$ cat config.mk
export PLATFORM = asap7
export DESIGN_NAME = axi4_lite_slave_read_pipe
export DESIGN_NICKNAME = d
export VERILOG_FILES = /design/src/rtl/axi4_lite_slave_read_pipe.sv
export SDC_FILE = /design/constraint.sdc
export NUM_CORES = 1
export LEC_CHECK = 0
export ABC_AREA = 1
export BUFFER_PORTS_ARGS = -buffer_cell BUFx2_ASAP7_75t_R
export CELL_PAD_IN_SITES_DETAIL_PLACEMENT = 1
export CELL_PAD_IN_SITES_GLOBAL_PLACEMENT = 1
export CORE_MARGIN = 2
export CORE_UTILIZATION = 48
export CORNER = WC
export DETAILED_ROUTE_END_ITERATION = 6
export PLACE_DENSITY_LB_ADDON = 0.15
export SETUP_SLACK_MARGIN = 50.0
export SYNTH_ARGS = -nofsm -noshare
export SYNTH_HDL_FRONTEND = slang
export SYNTH_SLANG_ARGS = --single-unit
$ cat constraint.sdc
# times in ps, capacitances in fF
create_clock -name clk_i -period 1070 [get_ports clk_i]
set_clock_uncertainty 10 [all_clocks]
set_input_delay 160.5 -clock clk_i [delete_from_list [all_inputs] [get_ports clk_i]]
set_output_delay 160.5 -clock clk_i [all_outputs]
set_load 2 [all_outputs]
$ cat src/rtl/axi4_lite_slave_read_pipe.sv
// AXI4-Lite read slave: in-order AR FIFO feeding a single-outstanding memory read port,
// with SLVERR/DECERR responses, a per-access timeout and back-to-back issue from RESP.
module axi4_lite_slave_read_pipe #(
    parameter int unsigned AXI_ADDR_WIDTH = 64,
    parameter int unsigned AXI_DATA_WIDTH = 32,
    parameter int unsigned DEPTH          = 4,
    parameter int unsigned TIMEOUT_CYCLES = 255
) (
    input  logic                       clk_i,
    input  logic                       arst_i,
    input  logic                       AR_VALID,
    input  logic [AXI_ADDR_WIDTH-1:0]  AR_ADDR,
    input  logic [2:0]                 AR_PROT,
    output logic                       AR_READY,
    input  logic                       R_READY,
    output logic [AXI_DATA_WIDTH-1:0]  R_DATA,
    output logic [1:0]                 R_RESP,
    output logic                       R_VALID,
    output logic                       mem_req_o,
    output logic [AXI_ADDR_WIDTH-1:0]  mem_addr_o,
    output logic [2:0]                 mem_prot_o,
    input  logic                       mem_ack_i,
    input  logic [AXI_DATA_WIDTH-1:0]  mem_data_i,
    input  logic                       mem_err_i,
    output logic [$clog2(DEPTH+1)-1:0] outstanding_o,
    output logic                       timeout_o
);

    localparam int unsigned PtrW = $clog2(DEPTH);
    localparam int unsigned CntW = $clog2(DEPTH+1);
    localparam int unsigned TmrW = $clog2(TIMEOUT_CYCLES+1);

    localparam logic [CntW-1:0] CntFull = CntW'(DEPTH);
    localparam logic [TmrW-1:0] TmrLast = TmrW'(TIMEOUT_CYCLES - 1);
    localparam logic [1:0]      RespOkay   = 2'b00;
    localparam logic [1:0]      RespSlvErr = 2'b10;
    localparam logic [1:0]      RespDecErr = 2'b11;

    typedef enum logic [1:0] {StIdle, StWait, StResp} state_e;

    logic [AXI_ADDR_WIDTH-1:0] r_fifo_addr [DEPTH];
    logic [2:0]                r_fifo_prot [DEPTH];
    logic [PtrW-1:0]           r_wptr, r_rptr;
    logic [CntW-1:0]           r_count, w_count_nxt;
    logic                      w_push, w_pop, w_fifo_empty;

    state_e                    r_state, w_state_nxt;
    logic                      r_req, w_req_nxt;
    logic [AXI_ADDR_WIDTH-1:0] r_maddr, w_maddr_nxt;
    logic [2:0]                r_mprot, w_mprot_nxt;
    logic [TmrW-1:0]           r_timer, w_timer_nxt;
    logic                      r_rvalid, w_rvalid_nxt;
    logic [AXI_DATA_WIDTH-1:0] r_rdata, w_rdata_nxt;
    logic [1:0]                r_rresp, w_rresp_nxt;
    logic                      r_timeout, w_timeout_nxt;
    logic [CntW-1:0]           r_outstanding, w_outstanding_nxt;

    // Ready comes from the registered count only, so a same-cycle pop never admits a push
    // into a full FIFO; forced low while reset is held.
    assign AR_READY     = !arst_i && (r_count != CntFull);
    assign w_push       = AR_VALID && AR_READY;
    assign w_fifo_empty = (r_count == '0);

    // FIFO storage; contents are don't-care until written, so no reset.
    always_ff @(posedge clk_i) begin
        if (w_push) begin
            r_fifo_addr[r_wptr] <= AR_ADDR;
            r_fifo_prot[r_wptr] <= AR_PROT;
        end
    end

    // Next FIFO occupancy; simultaneous push and pop cancel out.
    always_comb begin
        w_count_nxt = r_count;
        if (w_push && !w_pop) begin
            w_count_nxt = r_count + CntW'(1);
        end else if (!w_push && w_pop) begin
            w_count_nxt = r_count - CntW'(1);
        end
    end

    // Next-state and registered-output logic for the IDLE/WAIT/RESP access sequencer.
    always_comb begin
        w_state_nxt   = r_state;
        w_pop         = 1'b0;
        w_req_nxt     = r_req;
        w_maddr_nxt   = r_maddr;
        w_mprot_nxt   = r_mprot;
        w_timer_nxt   = r_timer;
        w_rvalid_nxt  = r_rvalid;
        w_rdata_nxt   = r_rdata;
        w_rresp_nxt   = r_rresp;
        w_timeout_nxt = 1'b0;
        unique case (r_state)
            StIdle: begin
                w_pop = !w_fifo_empty;
            end
            StWait: begin
                // Ack has priority over a timeout landing in the same cycle.
                if (mem_ack_i) begin
                    w_rdata_nxt  = mem_data_i;
                    w_rresp_nxt  = mem_err_i ? RespSlvErr : RespOkay;
                    w_rvalid_nxt = 1'b1;
                    w_req_nxt    = 1'b0;
                    w_state_nxt  = StResp;
                end else if (r_timer == TmrLast) begin
                    w_rdata_nxt   = '0;
                    w_rresp_nxt   = RespDecErr;
                    w_rvalid_nxt  = 1'b1;
                    w_req_nxt     = 1'b0;
                    w_timeout_nxt = 1'b1;
                    w_state_nxt   = StResp;
                end else begin
                    w_timer_nxt = r_timer + TmrW'(1);
                end
            end
            StResp: begin
                if (R_READY) begin
                    w_rvalid_nxt = 1'b0;
                    if (w_fifo_empty) begin
                        w_state_nxt = StIdle;
                    end else begin
                        w_pop = 1'b1;
                    end
                end
            end
            default: begin
                w_state_nxt = StIdle;
            end
        endcase
        // Issuing from either IDLE or RESP loads the head entry and starts a fresh wait.
        if (w_pop) begin
            w_state_nxt = StWait;
            w_req_nxt   = 1'b1;
            w_maddr_nxt = r_fifo_addr[r_rptr];
            w_mprot_nxt = r_fifo_prot[r_rptr];
            w_timer_nxt = '0;
        end
        w_outstanding_nxt = w_count_nxt + CntW'(w_state_nxt != StIdle);
    end

    // FIFO pointers and count.
    always_ff @(posedge clk_i or posedge arst_i) begin
        if (arst_i) begin
            r_wptr  <= '0;
            r_rptr  <= '0;
            r_count <= '0;
        end else begin
            if (w_push) begin
                r_wptr <= r_wptr + PtrW'(1);
            end
            if (w_pop) begin
                r_rptr <= r_rptr + PtrW'(1);
            end
            r_count <= w_count_nxt;
        end
    end

    // Sequencer state and all registered outputs.
    always_ff @(posedge clk_i or posedge arst_i) begin
        if (arst_i) begin
            r_state       <= StIdle;
            r_req         <= 1'b0;
            r_maddr       <= '0;
            r_mprot       <= '0;
            r_timer       <= '0;
            r_rvalid      <= 1'b0;
            r_rdata       <= '0;
            r_rresp       <= '0;
            r_timeout     <= 1'b0;
            r_outstanding <= '0;
        end else begin
            r_state       <= w_state_nxt;
            r_req         <= w_req_nxt;
            r_maddr       <= w_maddr_nxt;
            r_mprot       <= w_mprot_nxt;
            r_timer       <= w_timer_nxt;
            r_rvalid      <= w_rvalid_nxt;
            r_rdata       <= w_rdata_nxt;
            r_rresp       <= w_rresp_nxt;
            r_timeout     <= w_timeout_nxt;
            r_outstanding <= w_outstanding_nxt;
        end
    end

    assign mem_req_o     = r_req;
    assign mem_addr_o    = r_maddr;
    assign mem_prot_o    = r_mprot;
    assign R_VALID       = r_rvalid;
    assign R_DATA        = r_rdata;
    assign R_RESP        = r_rresp;
    assign timeout_o     = r_timeout;
    assign outstanding_o = r_outstanding;

endmodule

==> results of run 1 <==
-- per-layer routing --
layer / track usage, % / share of wire [%] / vias to the layer above
M1: - / - / 6240
M2: 20.10 / 42 / 8975
M3: 17.32 / 47 / 653
M4: 1.927 / 6.8 / 149
M5: 2.243 / 4.4 / 2
M6: 0 / 0 / 2
M7: 0 / 0 / -
-- logic make-up after synthesis --
kind of cell    Yosys count  synth area share [%]
xor+xnor                 10                0.6311
other cells               1               0.01706
buf+inv                 339                 10.23
compound gates          551                 22.26
flops                   392                 48.80
simple gates            517                 18.05
-- layout by cell type, fill, tap and decap left out, types with 10 or more instances in the layout --
| master | netlist | final |
|---|---|---|
| AO21x1 | 247 | 247 |
| INVx1 | 215 | 214 |
| BUFx2 | 55 | 225 |
| AO22x1 | 32 | 32 |
| AND2x2 | 15 | 15 |
| TIEHIx1 | 1 | 124 |
| NOR2x1 | 462 | 462 |
| NAND2x1 | 10 | 10 |
| BUFx16f | 0 | 20 |
| AO221x1 | 63 | 63 |
| DFFHQNx1 | 268 | 268 |
| OAI21x1 | 14 | 14 |
| AO21x2 | 129 | 129 |
| AOI21x1 | 19 | 19 |
| DFFASRHQNx1 | 124 | 124 |
| OA21x2 | 41 | 41 |
-- flip-flops by register name (all words and copies together) (netlist names), 3 cells and up --
register / count
mem_addr_o: 64
r_timer: 8
mem_prot_o: 3
r_fifo_addr: 256
outstanding_o: 3
r_count: 3
r_fifo_prot: 12
R_DATA: 32
-- Yosys cell counts (10+ instances only) --
| library cell | n | area share (%) |
|---|---|---|
| NOR2x1 | 462 | 16 |
| DFFHQNx1 | 268 | 30 |
| AO21x1 | 247 | 8.4 |
| INVx1 | 215 | 3.7 |
| AO21x2 | 129 | 5.1 |
| DFFASRHQNx1 | 124 | 18 |
| AO221x1 | 63 | 3.6 |
| BUFx2 | 55 | 1.6 |
| OA21x2 | 41 | 1.6 |
| AO22x1 | 32 | 1.6 |
| BUFx12f | 30 | 3.1 |
| BUFx6f | 27 | 1.5 |
| AOI21x1 | 19 | 0.86 |
| AND2x2 | 15 | 0.51 |
| OAI21x1 | 14 | 0.64 |
| NAND2x1 | 10 | 0.34 |
-- per-stage QoR --
step           std cells  instance area, um^2  hold slack, ps  util [%]
6_report            2261                278.4           44.66     52.61
4_1_cts             2260                278.0           37.03     52.53
3_5_place_dp        2219                268.2           74.18     50.67
5_1_grt             2261                278.4           36.09     52.61
2_1_floorplan       1933                261.8           70.22         -
3_3_place_gp        2219                268.2           74.38     50.67
-- where the power goes --
group / internal (W) / total [W] / switching, W
clock network: 0.000145 / 0.000263 / 0.000118
logic: 0.000378 / 0.000743 / 0.000363
registers: 0.000638 / 0.000760 / 0.000121
-- final timing paths --
path,slack (ps),endpoint,startpoint,cells after the start
worst min register to register,74,mem_prot_o[0],mem_prot_o[0],1
min in group asynchronous,61,R_DATA[9],arst_i,2
worst min-delay path,45,timeout_o,mem_ack_i,2
worst max register to register,391,r_fifo_addr[1][21],r_count[0],8
worst max-delay path,391,r_fifo_addr[1][21],r_count[0],8
max in group asynchronous,775,R_DATA[20],arst_i,3
-- layout make-up --
cell class	instances	share of cell area [%]
Sequential cell	392	44.96
Multi-Input combinational cell	1078	37.72
Timing Repair Buffer	236	6.562
Inverter	220	3.514
Clock buffer	35	3.341
Tie cell	124	1.948
Tap cell	170	1.781
Clock inverter	6	0.1781
==> flow_metrics.tcl, run 1 <==
set metrics [dict create \
    ctsResizeCount 0 \
    grt_first_pass_wirelength_um 8263 \
    synthDistinctLibCells 32 \
    cp_cell_sequence "NAND2x2 -> OAI21x1 -> NOR2x2 -> NAND2x2 -> NOR2x2 -> BUFx5 -> NOR2x1 -> AO21x2" \
    cts_root_buf "BUFx8" \
    gp_congestion 0.5362 \
    yosysSeqAreaShare_pct 48.80 \
    crit_arrival_ps 787 \
    core-area_um2 529.2 \
    drv_slew 0 \
    seqCellArea_um2 125.2 \
    first_iter_violations 458 \
    dp_slack_ps 320.1 \
    maxSlewHeadroom_pct 7.017 \
    clk_latency_ps 132 \
    grt_max_degree 96 \
    clk_pin_slew_ps 23 \
    avgSynthCellArea_um2 0.1417 \
    die_h_um 27.11 \
    hp-class "primary input to flip-flop" \
    final_layout_size_suffix_gt1_share_pct 23.43 \
    route.m3.wl_um 2525 \
    critPathTopFamily "simple AND/OR/NAND/NOR gates" \
    status "complete, no violations" \
    nFillCells 3534 \
    dieArea_um2 735.2 \
    cp.required_ps 1178 \
    synthArstFlopShare_pct 31.63 \
    drc 0 \
    ios 213 \
    cp-start-kind "flip-flop" \
    route.vias.total 16021 \
    cp_slowest_stage_delay_ps 154 \
    p_leak_nw 2820 \
    grt_usage_pct 8.544 \
    vias_per_cell 7.086 \
    dp_hpwl_um 3490 \
    ys_seq_elements 392 \
    io_buffers 212 \
    post-cts-setup-buffers 0 \
    cap_violations 0 \
    timing.setup.tns_ps 0 \
    first_pass_iters 4 \
    clock_sinks 392 \
    path_class "flip-flop to flip-flop" \
    power.total_w 0.001766 \
    start_util_pct 48.46 \
    end_kind "flip-flop" \
    tightest_slew_ps 297.5 \
    rsz0062_at_grt "false" \
    crit_slowest_cell "DFFASRHQNx1" \
    dr_wl_m4_um 366 \
    wl_um 5348 \
    ys_warn_count 1 \
    cts_buffer_depth 3 \
    holdBufCountCts 0 \
    cts_tree "done" \
    cts.htree.levels 1 \
    grt_pass1_vias 15375 \
    die_x_um 27.11 \
    cts_buffers 23 \
    crit_buf_inv 1 \
    wl_per_cell_um 2.365 \
    overflow 0 \
    drt-m2-wl_um 2222 \
    synth_area_um2 256.4 \
    area_delta_synth_final_pct 8.557 \
    finalCritPeriodShare_pct 63.44 \
    ant_nets 0 \
    power_density_mw_per_mm2 6345 \
    netlist_instances 1810 \
    fin_crit_ps 678.9 \
    fin_nets 2180 \
    ys.flop_type "DFFHQNx1" \
    max-vdd-ir-drop_v 0.002101 \
    multi_input_area_um2 105.0 \
    fin_ws_ps 391.1 \
    antenna_cells 0 \
    fmaxAchievable_ghz 1.473 \
    rows 85 \
    setup_viol 0 \
    hold_viol 0 \
    crit_fanout 66 \
]
No activity file was read; power rests on OpenSTA's default activity.
==> run 2: changes to the inputs <==
Clock period 1070 ps to 690 ps, I/O delays scaled along.
==> run 2 against run 1 <==
Against the previous run:
- critical path depth unchanged
- sequential share of layout area down 1.2 points
- global-route usage up 0.13 points
- fmax up 18%
- wire length up 2.1%
- die area unchanged
- final cell count up 5.0%
==> flow_metrics.tcl, run 2 (synthesis results as in run 1) <==
set metrics [dict create \
    final_cells 2375 \
    cap_violations 0 \
    maxSlewHeadroom_pct 2.255 \
    power_density_mw_per_mm2 9552 \
    layout_commonest_cell "NOR2x1" \
    vias_per_cell 6.957 \
    final_cell_mix "NOR2x1 (462), BUFx2 (336), DFFHQNx1 (268), AO21x1 (247), INVx1 (214)" \
    start_util_pct 48.46 \
    largest_reg_flops 256 \
    cp.required_ps 797 \
    cts_tree "done" \
    setup_viol 0 \
    cts.htree.levels 1 \
    max-vdd-ir-drop_v 0.003183 \
    cts_buffer_depth 3 \
    place_area_um2 269.5 \
    cts_buffers 23 \
    timing.setup.tns_ps 0 \
    grt_usage_pct 8.674 \
    drc 0 \
    overflow 0 \
    gp_congestion 0.5406 \
    grt_first_pass_wirelength_um 8436 \
    hp-class "primary input to flip-flop" \
    first_pass_iters 4 \
    cp_slowest_stage_delay_ps 136 \
    wl_um 5458 \
    power_frac_comb_pct 42.9 \
    io_buffers 212 \
    crit_arrival_ps 683 \
    finalCritPeriodShare_pct 83.37 \
    final_area_um2 285.7 \
    first_iter_violations 426 \
    fin_crit_ps 575.3 \
    clk_pin_slew_ps 27 \
    clock_sinks 392 \
    wl_per_cell_um 2.298 \
    dieArea_um2 735.2 \
    dp.cells 2235 \
    core-area_um2 529.2 \
    drv_slew 0 \
    rsz0062_at_grt "false" \
    crit_fanout 38 \
    status "complete, no violations" \
    hold_viol 0 \
    grt_max_degree 83 \
    p_seq_share_pct 43.1 \
    holdBufCountCts 94 \
    dp_hpwl_um 3598 \
    ant_nets 0 \
    die_x_um 27.11 \
    path_class "flip-flop to flip-flop" \
    pwr-share-clk_pct 14.0 \
    fin_nets 2294 \
    antenna_cells 0 \
    p_leak_nw 2905 \
    post-cts-setup-buffers 0 \
    rows 85 \
    die_h_um 27.11 \
    clk_latency_ps 134 \
    cts_root_buf "BUFx8" \
    cp-start-kind "flip-flop" \
    top_register "r_fifo_addr" \
    grt_pass1_vias 15766 \
    p_int_w 0.001790 \
    fmaxAchievable_ghz 1.738 \
    p_sw_w 0.0009366 \
    crit_slowest_cell "DFFASRHQNx1" \
    ios 213 \
    end_kind "flip-flop" \
    tightest_slew_ps 312.8 \
    cp_cell_sequence "NAND2x2 -> OAI21x1 -> NOR2x2 -> NAND2x2 -> NOR2x2 -> BUFx6f -> NOR2x1 -> AO21x2" \
    ctsResizeCount 0 \
    final_layout_size_suffix_gt1_share_pct 27.39 \
    netSwitchingFraction_pct 34.31 \
    route.vias.total 16524 \
    area_delta_synth_final_pct 11.42 \
]
## run 2: changes by cell type in the layout (fill, tap and decap cells not counted), sizes merged
cell / before / now
INV: 226 / 224
BUF: 271 / 387
## run 2: area by class of cell
type / instances / area, um^2
Clock buffer: 37 / 8.733
Tap cell: 170 / 4.957
Clock inverter: 4 / 0.2770
Inverter: 220 / 9.783
Timing Repair Buffer: 350 / 26.40
Tie cell: 124 / 5.424
Fill cell: 3618 / 243.4
Multi-Input combinational cell: 1078 / 105.0
Sequential cell: 392 / 125.2
## run 2: final timing paths
check,from,to,slack (ps),cells after the start
worst max-delay path,r_count[1],r_fifo_addr[1][40],115,8
worst min-delay path,AR_ADDR[1],r_fifo_addr[2][1],4,2
worst max register to register,r_count[1],r_fifo_addr[1][40],115,8
worst min register to register,mem_addr_o[62],mem_addr_o[62],75,1
max in group asynchronous,arst_i,mem_addr_o[21],481,4
min in group asynchronous,arst_i,R_DATA[15],6,3
## run 2: per-layer routing
layer | wire (um) | track usage (%) | up-vias | share of wire (%)
M7 | 0 | 0 | - | 0
M2 | 2259 | 20.60 | 9218 | 41
M4 | 418 | 2.068 | 153 | 7.7
M3 | 2625 | 17.84 | 685 | 48
M5 | 155 | 1.589 | 0 | 2.8
M6 | 0 | 0 | 0 | 0
M1 | - | - | 6468 | -
## run 2: worst max-delay path: cells and delay by family (launching register included)
kind                   cells  cell delay, ps
buffers and inverters      1              79
AND/OR/NAND/NOR            5             234
flip-flops                 1             136
AO/OA/AOI/OAI              2              69
## run 2: power groups by stage
stage | registers [W] | logic [W] | clock network, W
6_report | 0.00118 | 0.00117 | 0.000383
5_1_grt | 0.00119 | 0.00124 | 0.000403
4_1_cts | 0.00118 | 0.00118 | 0.000389
3_5_place_dp | 0.00119 | 0.00117 | 0
3_3_place_gp | 0.00119 | 0.00115 | 0
2_1_floorplan | 0.00117 | 0.00102 | 0
## run 2: per-stage QoR
stage	worst slack, ps	util, %	power, W	hold slack [ps]
global placement	138.0	50.93	0.002339	73.23
finish	114.7	54.00	0.002729	4.140
floorplan	84.39	-	0.002188	70.22
global route	91.08	54.00	0.002837	-1.515
detailed placement	130.9	50.93	0.002358	74.95
CTS	128.0	53.93	0.002745	0.2651
==> run 3: changes to the inputs <==
Settings changed: ABC_AREA 1 to 0.
Clock period 690 ps to 550 ps, I/O delays scaled along.
==> run 3 against run 2 <==
Against the previous run:
- fmax rose by 16%
- the flow now finishes with violations (slew limit)
- total power rose by 30%
- non-clock buffer count rose by 65
- sequential share of layout area fell by 0.27 points
- register-to-register slack got worse by 60 ps
- largest power group is now combinational cells
- die area fell by 2.5%
- wire length rose by 5.6%
- global-route usage rose by 0.84 points
- via count rose by 2.5%
- clock power rose by 28%
- critical path depth fell by 2
- critical path type unchanged
==> flow_metrics.tcl, run 3 <==
set metrics [dict create \
    crit_arrival_ps 601 \
    multi_input_area_um2 105.0 \
    clock_sinks 392 \
    ant_nets 0 \
    start_util_pct 48.96 \
    dp.cells 2184 \
    wl_per_cell_um 2.424 \
    largest_reg_flops 256 \
    die_x_um 26.77 \
    fmaxAchievable_ghz 2.020 \
    cts_buffers 23 \
    cts_buffer_depth 3 \
    cp.required_ps 656 \
    synth_fa_ha_area_share_pct 0 \
    overflow 0 \
    timing.setup.tns_ps 0 \
    cp_slowest_stage_delay_ps 108 \
    cap_violations 0 \
    drc 0 \
    dp_hpwl_um 3717 \
    yosysTopAreaCell "DFFHQNx1" \
    p_sw_w 0.001216 \
    violations "slew limit" \
    wl_um 5766 \
    ys.flop_type "DFFHQNx1" \
    synth_comb_area_leader "compound AO/OA/AOI/OAI gates" \
    yosysMostFrequentCell "AO21x1" \
    first_iter_violations 436 \
    nFillCells 3565 \
    synth_common_cells "AO21x1 (345), NOR2x1 (271), DFFHQNx1 (268), INVx1 (130), DFFASRHQNx1 (124)" \
    setup_viol 0 \
    p_int_w 0.002343 \
    dieArea_um2 716.5 \
    netlist_instances 1767 \
    seqCellArea_um2 125.2 \
    synthXorXnorAreaFrac_pct 0.7148 \
    cts_root_buf "BUFx8" \
    finalCritPeriodShare_pct 89.99 \
    yosysSeqAreaShare_pct 50.30 \
    cp-start-kind "flip-flop" \
    antenna_cells 0 \
    gp_congestion 0.5580 \
    ios 213 \
    synthDistinctLibCells 33 \
    fin_util_pct 56.57 \
    synthArstFlopShare_pct 31.63 \
    ys_warn_count 1 \
    power_frac_comb_pct 44.5 \
    synth_top_area_share_pct 31.41 \
    maxSlewHeadroom_pct -0.4805 \
    fin_nets 2303 \
    io_buffers 212 \
    path_class "flip-flop to flip-flop" \
    synth_compound_area_share_pct 20.88 \
    route.vias.total 16929 \
    rsz0062_at_grt "false" \
    clk_latency_ps 133 \
    final_cells 2379 \
    cts.htree.levels 1 \
    ys_seq_elements 392 \
    drv_slew 5 \
    final_layout_size_suffix_gt1_share_pct 28.42 \
    tightest_slew_ps 321.5 \
    final_cell_mix "BUFx2 (380), AO21x1 (345), NOR2x1 (271), DFFHQNx1 (268), INVx1 (127)" \
    grt_max_degree 77 \
    power_density_mw_per_mm2 12380 \
    power.total_w 0.003561 \
    p_leak_nw 2950 \
    cts_tree "done" \
    vias_per_cell 7.116 \
    p_seq_share_pct 41.7 \
    synth_area_um2 248.8 \
    crit_slowest_cell "DFFASRHQNx1" \
    grt_first_pass_wirelength_um 8881 \
    synthTopCellsByArea "DFFHQNx1 (31%), DFFASRHQNx1 (19%), AO21x1 (12%)" \
    grt_pass1_vias 16312 \
    first_pass_iters 5 \
    grt_usage_pct 9.512 \
    area_delta_synth_final_pct 15.55 \
    layout_commonest_cell "BUFx2" \
    synthSimpleGateAreaFrac_pct 20.55 \
    end_kind "flip-flop" \
    core-area_um2 508.3 \
    fin_crit_ps 495.0 \
    cp_cell_sequence "NAND2x1 -> OA211x2 -> AND3x1 -> BUFx8 -> NOR2x1 -> AO21x1" \
    rows 83 \
    crit_fanout 68 \
    die_h_um 26.77 \
    hold_viol 0 \
    netSwitchingFraction_pct 34.13 \
    top_register "r_fifo_addr" \
    hp-class "primary input to flip-flop" \
    clk_pin_slew_ps 23 \
    whs_ps 4.928 \
    pwr-share-clk_pct 13.8 \
    max-vdd-ir-drop_v 0.004883 \
    status "finished with violations" \
    avgSynthCellArea_um2 0.1408 \
]
run 3: cell families after synthesis:
group,Yosys count
AND/OR/NAND/NOR,574
other,1
XOR/XNOR,11
AO/OA/AOI/OAI,527
buffers and inverters,262
flip-flops,392
run 3: area by class of cell:
type	instances	share of cell area, %
clock inverter	2	0.05071
tie	124	1.886
timing repair buffer	415	11.13
tap	166	1.683
clock buffer	38	3.184
multi-input combinational	1112	36.52
sequential	392	43.53
inverter	130	2.023
run 3: worst paths after layout:
kind | start | endpoint | slack (ps) | cells past startpoint
setup / recovery | r_count[1] | r_fifo_addr[1][54] | 55 | 6
hold / removal | AR_ADDR[19] | r_fifo_addr[1][19] | 5 | 3
setup reg to reg | r_count[1] | r_fifo_addr[1][54] | 55 | 6
hold reg to reg | mem_addr_o[59] | mem_addr_o[59] | 74 | 1
max in group asynchronous | arst_i | mem_addr_o[14] | 334 | 5
min in group asynchronous | arst_i | R_VALID | 11 | 4
run 3: power by group through the flow:
| stage | sequential (W) | clock, W | combinational (W) |
|---|---|---|---|
| floorplan | 0.00147 | 0 | 0.00132 |
| global placement | 0.00150 | 0 | 0.00154 |
| detailed placement | 0.00151 | 0 | 0.00156 |
| CTS | 0.00149 | 0.000498 | 0.00158 |
| global route | 0.00151 | 0.000516 | 0.00168 |
| finish | 0.00149 | 0.000491 | 0.00158 |
run 3: through the flow:
step / setup slack [ps] / cell area, um^2
2_1_floorplan: 51.89 / 254.3
3_3_place_gp: 44.06 / 266.7
3_5_place_dp: 39.34 / 266.7
4_1_cts: 54.87 / 286.2
5_1_grt: 49.85 / 287.5
6_report: 55.03 / 287.5
run 3: worst max-delay path: cells and delay by family (launching register included):
kind            cells  cell delay [ps]
buf+inv             1               68
flops               1              108
compound gates      2              105
simple gates        3              131
run 3: what timing repair did:
action	4_1_cts	5_1_grt
endpoints found under the setup margin	171	220
pin swaps	1	0
endpoints found under the hold margin	316	15
hold buffers	136	10
resized for setup	2	1
setup buffers	2	7
gates cloned	0	0
run 3: routing by layer:
metal	GRT usage [%]	routed length [um]	up-vias
M3	20.56	2877	769
M1	-	-	6549
M4	2.319	446	178
M6	0	0	0
M7	0	0	-
M5	1.891	204	0
M2	21.29	2238	9433
